## src/rtl/store_pack_buffer.sv

```systemverilog
// Store packer: narrows a right-aligned store operand onto byte lanes and queues it toward memory.
// Latency 1 cycle accept-to-output; in_ready drops when full, illegal stores are reported and dropped.
module store_pack_buffer #(
   parameter int DEPTH = 2,
   parameter int AW    = 32
) (
   input  logic                   clk,
   input  logic                   reset,
   input  logic                   in_valid,
   output logic                   in_ready,
   input  logic [AW-1:0]          in_addr,
   input  logic [31:0]            in_wdata,
   input  logic [1:0]             in_type,
   output logic                   out_valid,
   input  logic                   out_ready,
   output logic [AW-1:0]          out_addr,
   output logic [3:0]             out_byteen,
   output logic [31:0]            out_wdata,
   output logic                   exc_valid,
   output logic [AW-1:0]          exc_addr,
   output logic [$clog2(DEPTH):0] count
);
   localparam int PW = $clog2(DEPTH);
   localparam int CW = PW + 1;

   logic [AW-1:0] mem_addr [DEPTH];
   logic [3:0]    mem_be   [DEPTH];
   logic [31:0]   mem_data [DEPTH];

   logic [PW-1:0] head, tail, head_nxt;
   logic [CW-1:0] count_nxt, remain;
   logic          legal, push, reject, pop, bypass;
   logic [3:0]    pk_be;
   logic [31:0]   pk_data;
   logic [AW-1:0] pk_addr;

   always_comb begin
      legal   = 1'b0;
      pk_be   = 4'b0000;
      pk_data = in_wdata;
      pk_addr = {in_addr[AW-1:2], 2'b00};
      case (in_type)
         2'b00: begin
            legal = (in_addr[1:0] == 2'b00);
            pk_be = 4'b1111;
         end
         2'b01: begin
            legal   = !in_addr[0];
            pk_be   = 4'b0011 << in_addr[1:0];
            pk_data = {2{in_wdata[15:0]}};
         end
         2'b10: begin
            legal   = 1'b1;
            pk_be   = 4'b0001 << in_addr[1:0];
            pk_data = {4{in_wdata[7:0]}};
         end
         default: legal = 1'b0;
      endcase
   end

   assign in_ready  = (count != CW'(DEPTH));
   assign out_valid = (count != '0);
   assign push      = in_valid && in_ready && legal;
   assign reject    = in_valid && in_ready && !legal;
   assign pop       = out_valid && out_ready;

   assign head_nxt  = pop ? head + 1'b1 : head;
   assign remain    = count - CW'(pop);
   assign count_nxt = remain + CW'(push);
   // Entry being written lands directly at the head when nothing else remains queued.
   assign bypass    = push && (remain == '0);

   always_ff @(posedge clk) begin
      if (push) begin
         mem_addr[tail] <= pk_addr;
         mem_be[tail]   <= pk_be;
         mem_data[tail] <= pk_data;
      end
   end

   always_ff @(posedge clk or posedge reset) begin
      if (reset) begin
         head       <= '0;
         tail       <= '0;
         count      <= '0;
         out_addr   <= '0;
         out_byteen <= '0;
         out_wdata  <= '0;
         exc_valid  <= 1'b0;
         exc_addr   <= '0;
      end else begin
         if (push)
            tail <= tail + 1'b1;
         head      <= head_nxt;
         count     <= count_nxt;
         exc_valid <= reject;
         if (reject)
            exc_addr <= in_addr;
         // Output registers preload the next head so out_* never depend on inputs combinationally.
         if (count_nxt != '0) begin
            if (bypass) begin
               out_addr   <= pk_addr;
               out_byteen <= pk_be;
               out_wdata  <= pk_data;
            end else begin
               out_addr   <= mem_addr[head_nxt];
               out_byteen <= mem_be[head_nxt];
               out_wdata  <= mem_data[head_nxt];
            end
         end
      end
   end
endmodule

```

## config.mk

```make
export PLATFORM = ihp-sg13g2
export DESIGN_NAME = store_pack_buffer
export DESIGN_NICKNAME = d
export VERILOG_FILES = /design/src/rtl/store_pack_buffer.sv
export SDC_FILE = /design/constraint.sdc
export NUM_CORES = 1
export LEC_CHECK = 0
export BUFFER_PORTS_ARGS = -buffer_cell sg13g2_buf_2
export CORE_MARGIN = 20
export CORE_UTILIZATION = 52
export CTS_BUF_LIST = sg13g2_buf_2 sg13g2_buf_4 sg13g2_buf_8
export CTS_CLUSTER_DIAMETER = 200
export CTS_CLUSTER_SIZE = 4
export DETAILED_ROUTE_END_ITERATION = 6
export GPL_TIMING_DRIVEN = 0
export PLACE_DENSITY = 0.76
export SETUP_SLACK_MARGIN = 0.02
export SYNTH_ARGS = -nofsm -noshare
export SYNTH_HDL_FRONTEND = slang
export SYNTH_SLANG_ARGS = --single-unit
```

## constraint.sdc

```tcl
create_clock -name clk -period 4.22 [get_ports clk]
set_clock_uncertainty 0.05 [all_clocks]
set_input_delay 0.422 -clock clk [delete_from_list [all_inputs] [get_ports clk]]
set_output_delay 0.422 -clock clk [all_outputs]
set_load 0.02 [all_outputs]
```

==> run_results.csv, run 1 <==
group,metric,value,unit
sta,setup_viol_count_final,0,
cells_and_area,layout_commonest_cell,"mux2_1",
clock_network,clock_sinks,235,
floorplan,placement_rows,51,
cells_and_area,layout_common_cells,"356 x mux2_1, 235 x dfrbpq_1, 192 x buf_2",
synth,yosys_register_bits,235,
clock_network,ctsHoldBuffers,0,
route,wl_per_cell,32.6,microns
sta,worst_pin_slew,0.542,ns
worst_hold_path,holdCritPathClass,"reg2reg",
pwr,powerDensity,377,mW/mm^2
sta,period_needed,2.22,ns
synth,synth_ff_type,"dfrbpq_1",
floorplan,start_util,0.535,
sta,hold_violations,0,
floorplan,die_x,238,microns
place,dp_hpwl,31300,microns
clock_network,clk_pin_slew,0.02,ns
grt,antenna_found_initial,0,
route,final_antenna_net_count,0,
clock_network,cts_resized,0,
worst_setup_path,cp-start-kind,"flip-flop",
sta,drv_fanout,1,
sta,slew_headroom,0.784,
route,wl,40900,microns
route,vias,7358,
pwr,p_leak,1010,nW
grt,grt_max_degree,17,
synth,seq_area_frac_synth,0.566,
sta,rsz0062_at_grt,"false",
place,gp_congestion,0.534,
clock_network,root_buffer,"buf_8",
clock_network,numCtsBuffers,76,
place,numPortBuffers,160,
run_status,violations,"max-fanout violations",
floorplan,die_area,0.0565,sq mm
sta,max_freq,450,MHz
floorplan,die_h,238,microns
worst_setup_path,cp-end-kind,"flip-flop",
place,dpl_cell_area,0.0232,sq mm
grt,first_global_vias,8017,
route,drc,0,
cells_and_area,drive_above_1_share,0.240,
cells_and_area,final.fill_count,1730,
cells_and_area,fin_area,0.0251,sq mm
clock_network,cts_max_path_buffers,3,
worst_setup_path,required,4.37,ns
synth,avgSynthCellArea,24.9,sq um
sta,fin_tns_setup,0,ns
floorplan,taps,0,
grt,track_usage,0.0946,
synth,synthCells,817,
run_status,status,"complete, but fails checks",
synth,ys_warn_count,1,
sta,post-route-period-util,0.527,
clock_network,cts_setup_buffers,0,
route,first_pass_iters,4,
synth,synth_cell_type_count,30,
route,dr.first_iter.drc_count,291,
grt,grt-ovfl-total,0,
job,drv_cap,0,
clock_network,cts-htree-levels,4,
worst_setup_path,arrival,2.37,ns
clock_network,clk_latency,0.32,ns
cells_and_area,layout.nets,1322,
floorplan,core_area,0.0380,sq mm
sta,slew_violations,0,
clock_network,cts_tree,"done",
worst_setup_path,crit_fanout,8,
floorplan,ios,175,
cells_and_area,syn2layout_area_growth,23.6,%
synth,synth_area,0.0203,sq mm
pwr,ir_drop,0.00502,V
cells_and_area,diodes,0,
worst_setup_path,path_class,"reg2reg",
grt,grt_pass1_wl,60800,microns
route,viasPerCell,5.86,
## stage by stage
| stage | hold slack [ns] | setup WS, ns | power [mW] | cells | utilization |
|---|---|---|---|---|---|
| finish | 0.233 | 2.00 | 9.49 | 1256 | 0.661 |
| global placement | 0.222 | 0.777 | 7.29 | 1109 | 0.598 |
| floorplan | 0.213 | 1.77 | 6.61 | 949 | - |
| detailed placement | 0.227 | 1.70 | 7.41 | 1174 | 0.611 |
| CTS | 0.234 | 2.00 | 9.54 | 1256 | 0.661 |
| global route | 0.235 | 1.86 | 9.90 | 1256 | 0.661 |
## state kept, by name, indices dropped and copies added (netlist names)
register    flops
mem_data       64
mem_addr       60
exc_addr       32
out_wdata      32
out_addr       30
mem_be          8
out_byteen      4
count           2
exc_valid       1
head            1
tail            1
## worst max-delay path, stage by stage, from the launching register on
cell,delay (ns)
dfrbpq_1,0.18
buf_4,0.07
buf_1,0.12
o21ai_1,0.13
xnor2_1,0.11
buf_2,0.11
buf_8,0.09
buf_1,0.31
buf_4,0.22
buf_1,0.24
mux2_1,0.22
mux2_1,0.13
mux2_1,0.12
## layout make-up
type,instances,area (sq um),share of cell area
inverters,8,43.5,0.00173
repair buffers,225,1920,0.0765
clock inverters,1,5.44,0.000217
flip-flops and latches,235,11500,0.458
multi-input cells,500,7790,0.310
clock buffers,81,1910,0.0760
plain buffers,72,982,0.0390
tie cells,134,973,0.0387
## Yosys cell counts, drive strengths merged, types with 2 or more instances
library cell / count / area share
nand3b: 2 / 0.0012
nor2b: 12 / 0.0057
and2: 2 / 0.00089
nand3: 5 / 0.0022
a21o: 11 / 0.0069
inv: 8 / 0.0021
nor2: 21 / 0.0075
dfrbpq: 235 / 0.57
xnor2: 2 / 0.0014
mux2: 356 / 0.32
buf: 72 / 0.048
o21ai: 25 / 0.011
nand2b: 10 / 0.0045
nand2: 14 / 0.0052
a21oi: 34 / 0.015
## path summary, 6_finish.rpt
kind / startpoint / endpoint / slack (ns) / depth (start not counted)
worst max-delay path: count[1] / out_wdata[23] / 2.00 / 12
worst min-delay path: mem_data[1][10] / mem_data[1][10] / 0.23 / 2
worst max register to register: count[1] / out_wdata[23] / 2.00 / 12
worst min register to register: mem_data[1][10] / mem_data[1][10] / 0.23 / 2
max in group asynchronous: reset / out_addr[29] / 2.81 / 6
min in group asynchronous: reset / out_addr[15] / 0.70 / 4
## routing by layer
| layer | wire length [microns] | track usage |
|---|---|---|
| Metal4 | 1050 | 0.000762 |
| Metal3 | 18200 | 0.154 |
| Metal5 | 0 | 0 |
| Metal2 | 21700 | 0.232 |
## power by group
group          switching (mW)  total [mW]  internal (mW)
clock                   0.708        2.11           1.40
combinational            1.08        2.65           1.56
sequential              0.322        4.73           4.41
total                    2.11        9.49           7.37
## kinds of logic (layout without fill, tap and decap cells)
kind of cell	Yosys count	in the layout	synth area share
AOI/OAI and AO/OA	70	70	0.0334
muxes	356	356	0.318
other	2	134	0.000714
buffers and inverters	80	387	0.0504
and+or+nand+nor	72	72	0.0305
DFF	235	235	0.566
xor gates and xnor gates	2	2	0.00143
Note: power is estimated with default switching activity, not from simulation.
==> run 2: changes to the inputs <==
clock period = 2.3 ns   (was 4.22 ns; I/O delays follow)
==> run 2 against run 1 <==
Effect of this change: core utilization about the same; sequential power up 84%; first-iteration DRC count rose by 0.34%; worst hold slack worse by 0.16 ns; final area hardly changed; the run still ends with max-fanout violations unresolved; highest routed layer unchanged; non-clock buffer count is the same; routed wire length barely moved; clock power is 83% higher; global-route usage is the same; register-to-register slack got worse by 1.8 ns; critical endpoint unchanged.
==> run_results.csv, run 2 (synthesis results as in run 1) <==
group,metric,value,unit
sta,post-route-period-util,0.894,
sta,drv_fanout,1,
pwr,powerDensity,692,mW/mm^2
sta,max_freq,486,MHz
cells_and_area,layout.nets,1322,
run_status,violations,"max-fanout violations",
worst_setup_path,cp.depth,12,
grt,grt-ovfl-total,0,
cells_and_area,layout_commonest_cell,"mux2_1",
cells_and_area,top_regs,"mem_data (64), mem_addr (60)",
worst_setup_path,slowest_delay,0.24,ns
cells_and_area,layout_common_cells,"356 x mux2_1, 235 x dfrbpq_1, 194 x buf_2",
place,dpl_cell_area,0.0232,sq mm
place,numPortBuffers,160,
place,dp_cells,1174,
worst_setup_path,crit_family,"buffers and inverters",
route,final_antenna_net_count,0,
worst_setup_path,crit_fanout,8,
grt,first_global_vias,8017,
grt,grt_pass1_wl,60800,microns
floorplan,die_x,238,microns
cells_and_area,diodes,0,
pwr,clock_power_share,0.222,
worst_setup_path,required,2.45,ns
sta,hold_ws,0.0713,ns
place,pre_cts_ws,-0.0303,ns
worst_setup_path,crit_chain,"buf_4, buf_1, o21ai_1, xnor2_1, buf_2, buf_8, buf_2, buf_4, buf_1, mux2_1, mux2_1, mux2_1",
sta,slew_headroom,0.852,
sta,period_needed,2.06,ns
worst_hold_path,hold_depth,2,
floorplan,core_area,0.0380,sq mm
sta,hold_violations,0,
pwr,p_leak,1010,nW
cells_and_area,largest-register,"mem_data",
pwr,internal_power,13.5,mW
worst_setup_path,arrival,2.20,ns
worst_setup_path,cp_slowest_cell,"buf_1",
worst_setup_path,rrSetupSlack,0.24,ns
route,dr.first_iter.drc_count,292,
clock_network,cts_tree,"done",
route,viasPerCell,5.86,
clock_network,clk_pin_slew,0.02,ns
pwr,ir_drop,0.00921,V
worst_setup_path,reg2reg_depth,12,
place,dp_hpwl,31300,microns
sta,fin_tns_setup,0,ns
floorplan,die_h,238,microns
cells_and_area,fin_area,0.0251,sq mm
pwr,switching_share,0.223,
floorplan,taps,0,
sta,rsz0062_at_grt,"false",
pwr,finalPower,17.4,mW
pwr,combPwrFrac,0.279,
route,first_pass_iters,4,
place,gp_congestion,0.534,
run_status,status,"complete, but fails checks",
worst_setup_path,cp-start-kind,"flip-flop",
sta,slew_violations,0,
floorplan,ios,175,
floorplan,placement_rows,51,
cells_and_area,layoutNonFillerInstCount,1256,
clock_network,ctsHoldBuffers,0,
grt,antenna_found_initial,0,
cells_and_area,utilization,0.661,
worst_setup_path,crit_top_cell,"mux2_1",
cells_and_area,drive_above_1_share,0.241,
clock_network,numCtsBuffers,76,
floorplan,start_util,0.535,
sta,setup_viol_count_final,0,
route,wl_per_cell,32.6,microns
clock_network,cts_max_path_buffers,3,
clock_network,cts-htree-levels,4,
worst_setup_path,path_class,"reg2reg",
cells_and_area,syn2layout_area_growth,23.6,%
clock_network,root_buffer,"buf_8",
floorplan,die_area,0.0565,sq mm
worst_setup_path,cp-end-kind,"flip-flop",
grt,track_usage,0.0946,
pwr,switching_power,3.88,mW
worst_hold_path,holdCritPathClass,"in2reg",
job,drv_cap,0,
clock_network,clk_latency,0.32,ns
sta,worst_pin_slew,0.371,ns
clock_network,clock_sinks,235,
cells_and_area,largest_reg_flops,64,
worst_setup_path,crit_buf_inv,7,
grt,grt_max_degree,17,
route,vias,7356,
route,drc,0,
sta,timing.final.ws_setup,0.243,ns
route,wl,40900,microns
pwr,power_frac_seq,0.499,
[run 2: cell count changes in the layout (fill, tap and decap cells not counted)]
| cell | delta |
|---|---|
| buf_1 | -2 |
| buf_2 | +2 |
[run 2: path summary, 6_finish.rpt]
check / from / to
max in group asynchronous: reset / out_addr[29]
min in group asynchronous: reset / out_addr[15]
max: count[1] / out_wdata[23]
min reg2reg: mem_data[1][10] / mem_data[1][10]
min: in_addr[1] / exc_addr[1]
max reg2reg: count[1] / out_wdata[23]
[run 2: what timing repair did]
action                     CTS  global route
setup endpoints to repair    0            24
setup buffers                0             0
resized for setup            0             2
hold endpoints to repair     0             0
[run 2: layout make-up]
type | count | area [sq um]
Timing Repair Buffer | 225 | 1930
Clock inverter | 1 | 5.44
Sequential cell | 235 | 11500
Buffer | 72 | 982
Fill cell | 1731 | 12900
Multi-Input combinational cell | 500 | 7790
Inverter | 8 | 43.5
Clock buffer | 81 | 1910
Tie cell | 134 | 973
[run 2: power groups by stage]
stage | combinational (mW) | sequential [mW] | clock (mW)
final | 4.85 | 8.68 | 3.87
after global routing | 5.24 | 8.83 | 4.09
after CTS | 4.92 | 8.70 | 3.89
after detailed placement | 4.87 | 8.73 | 0
after global placement | 4.68 | 8.69 | 0
after floorplan | 3.16 | 8.97 | 0
[run 2: per-layer routing]
layer	vias up	GRT usage	wire length, microns
Metal2	3405	0.232	21700
Metal1	3841	-	-
Metal5	-	0	0
Metal4	0	0.000762	1050
Metal3	110	0.154	18200
==> run 3: changes to the inputs <==
ABC_AREA = 1   (was not set)
PLACE_DENSITY = 0.75   (was 0.76)
==> run 3 against run 2 <==
Effect of this change: the run still ends with max-fanout violations unresolved; cell count is 48% higher; core utilization is 0.58 points higher; sequential cell count stayed put; global-route usage is 2.0 points higher; clock-buffer cell count stayed put; critical path depth is 3 higher; non-clock buffer count is 73 higher; critical path type unchanged; largest power group unchanged.
==> run_results.csv, run 3 <==
group,metric,value,unit
worst_setup_path,worst_r2r_startpoint,"count[0]",
worst_setup_path,arrival,2.12,ns
sta,drv_fanout,1,
cells_and_area,layoutNonFillerInstCount,1863,
pwr,switching_power,4.73,mW
sta,timing.final.ws_setup,0.326,ns
synth,synth_ff_type,"dfrbpq_1",
route,drc,0,
cells_and_area,layout.nets,1929,
worst_setup_path,crit_top_cell,"nand2_2",
synth,yosysMostFrequentCell,"nand2_1",
floorplan,ios,175,
cells_and_area,layout_commonest_cell,"nand2_1",
clock_network,cts_max_path_buffers,3,
clock_network,clk_latency,0.32,ns
clock_network,cts-htree-levels,4,
pwr,power_frac_seq,0.493,
route,wl_metal3,23100,microns
worst_setup_path,crit_chain,"inv_4, nand2_2, and2_1, buf_1, nand2_2, nor2b_1, buf_2, buf_4, buf_1, buf_4, buf_1, nand2_1, nand2_1, nand2_2, nand2_2",
cells_and_area,drive_above_1_share,0.220,
floorplan,die_h,242,microns
synth,ys_top_cells_by_count,"460 x nand2_1, 235 x dfrbpq_1, 145 x nor2_1",
route,viasPerCell,5.55,
worst_setup_path,cp-end-kind,"flip-flop",
clock_network,cts_resized,0,
synth,ys_warn_count,1,
synth,avgSynthCellArea,15.5,sq um
clock_network,cts_tree,"done",
sta,hold_violations,0,
floorplan,placement_rows,52,
worst_setup_path,crit_buf_inv,7,
route,dr.first_iter.drc_count,536,
sta,rsz0062_at_grt,"false",
floorplan,die_area,0.0588,sq mm
synth,synth_top_area_frac,0.541,
floorplan,core_area,0.0397,sq mm
route,wl_per_cell,27.1,microns
grt,grt-ovfl-total,0,
sta,period_needed,1.97,ns
worst_hold_path,hold_depth,3,
cells_and_area,top_regs,"mem_data (64), mem_addr (60)",
route,final_antenna_net_count,0,
worst_setup_path,crit_fanout,8,
sta,slew_violations,0,
job,drv_cap,0,
pwr,internal_power,12.4,mW
floorplan,start_util,0.536,
worst_setup_path,crit_family,"buffers and inverters",
clock_network,clk_pin_slew,0.02,ns
clock_network,ctsHoldBuffers,0,
place,numPortBuffers,172,
worst_hold_path,holdCritPathClass,"in2reg",
pwr,ir_drop,0.0114,V
grt,grt_max_degree,17,
route,wl,50500,microns
route,first_pass_iters,5,
route,wl_metal4,1960,microns
synth,seq_area_frac_synth,0.541,
worst_hold_path,hp-start,"in_addr[20]",
place,gp_congestion,0.541,
worst_hold_path,min_to,"mem_addr[0][18]",
floorplan,die_x,242,microns
sta,post-route-period-util,0.858,
cells_and_area,diodes,0,
cells_and_area,final.fill_count,2044,
synth,synthCells,1373,
clock_network,root_buffer,"buf_8",
cells_and_area,largest_reg_flops,64,
grt,antenna_found_initial,0,
pwr,finalPower,17.1,mW
sta,hold_ws,0.0733,ns
synth,yosysTopAreaCell,"dfrbpq_1",
synth,yosys_register_bits,235,
place,dp_hpwl,40300,microns
worst_setup_path,required,2.44,ns
sta,slew_headroom,0.861,
worst_setup_path,reg2reg_depth,15,
sta,max_freq,507,MHz
worst_setup_path,path_class,"reg2reg",
cells_and_area,syn2layout_area_growth,24.4,%
worst_setup_path,r2r-end,"out_addr[16]",
grt,first_global_vias,10635,
clock_network,clock_sinks,235,
worst_setup_path,cp-start-kind,"flip-flop",
sta,worst_pin_slew,0.348,ns
clock_network,cts_setup_buffers,0,
sta,setup_viol_count_final,0,
synth,synth.area.top_cells,"dfrbpq_1 54%, nand2_1 16%, a21oi_1 6.0%, nor2_1 4.9%, nand2_2 4.4%",
pwr,p_leak,989,nW
pwr,combPwrFrac,0.281,
route,vias,10344,
pwr,clock_power_share,0.226,
worst_setup_path,cp_slowest_cell,"buf_1",
run_status,status,"complete, but fails checks",
grt,track_usage,0.114,
cells_and_area,layout_common_cells,"460 x nand2_1, 235 x dfrbpq_1, 218 x buf_2",
synth,synth_area,0.0213,sq mm
grt,grt_pass1_wl,76200,microns
synth,synth_cell_type_count,23,
pwr,powerDensity,647,mW/mm^2
worst_setup_path,rrSetupSlack,0.33,ns
run_status,violations,"max-fanout violations",
clock_network,numCtsBuffers,76,
route,drt-metal2-wl,25300,microns
floorplan,taps,0,
cells_and_area,largest-register,"mem_data",
pwr,switching_share,0.276,
place,dp_cells,1781,
worst_setup_path,slowest_delay,0.23,ns
place,pre_cts_ws,-0.114,ns
-- run 3: cell count changes in the layout (fill, tap and decap cells not counted), sizes merged, moves of 66 or more --
cell and delta:
nand2 +532, nor2 +124, mux2 -316, a21oi +107, nand3 +66, buf +73
-- run 3: metrics by stage --
stage	TNS [ns]	cell area (sq um)	util
3_3_place_gp	-80.19	23800	0.600
6_report	0	26500	0.667
5_1_grt	0	26500	0.667
2_1_floorplan	0	22300	-
4_1_cts	0	26500	0.667
3_5_place_dp	-1.63	24600	0.619
-- run 3: cell families after synthesis --
logic type      Yosys count  share of synthesized area
mux                      40                     0.0341
xor+xnor                  2                    0.00136
simple gates            769                      0.284
flops                   235                      0.541
other cells               2                   0.000681
compound gates          161                     0.0701
buf+inv                 164                     0.0697
-- run 3: metal layers --
metal	up-vias	GRT usage	share of wire
Metal1	5370	-	-
Metal3	267	0.189	0.46
Metal2	4692	0.272	0.50
Metal5	-	0.000414	0.0030
Metal4	15	0.00327	0.039
-- run 3: tightest hold or removal path: stages --
cell     delay (ns)
buf_2          0.07
inv_1          0.05
a21oi_1        0.06
-- run 3: layout make-up --
type                            instances  area, sq um  area share
Buffer                                 94         1100      0.0414
Clock buffer                           81         1910      0.0721
Clock inverter                          1         5.44    0.000205
Inverter                               70          388      0.0147
Multi-Input combinational cell        972         8290       0.313
Sequential cell                       235        11500       0.435
Tie cell                              134          973      0.0367
Timing Repair Buffer                  276         2320      0.0875
-- run 3: worst max-delay path by stage --
stage | startpoint | end | slack, ns | depth (start not counted)
3_3_place_gp | reset | out_wdata[24] | -0.83 | 2
5_1_grt | count[0] | out_wdata[20] | 0.10 | 15
2_1_floorplan | reset | count[0] | 0.04 | 1
3_5_place_dp | in_type[0] | out_wdata[20] | -0.11 | 19
4_1_cts | count[0] | out_wdata[20] | 0.20 | 15
6_report | count[0] | out_addr[16] | 0.33 | 15
-- run 3: power groups by stage --
stage                     registers (mW)  logic [mW]  clock network, mW
after floorplan                     8.69        2.89                  0
after global placement              8.43        4.51                  0
after detailed placement            8.48        4.80                  0
after CTS                           8.44        4.85               3.88
after global routing                8.56        5.40               4.07
final                               8.44        4.83               3.87
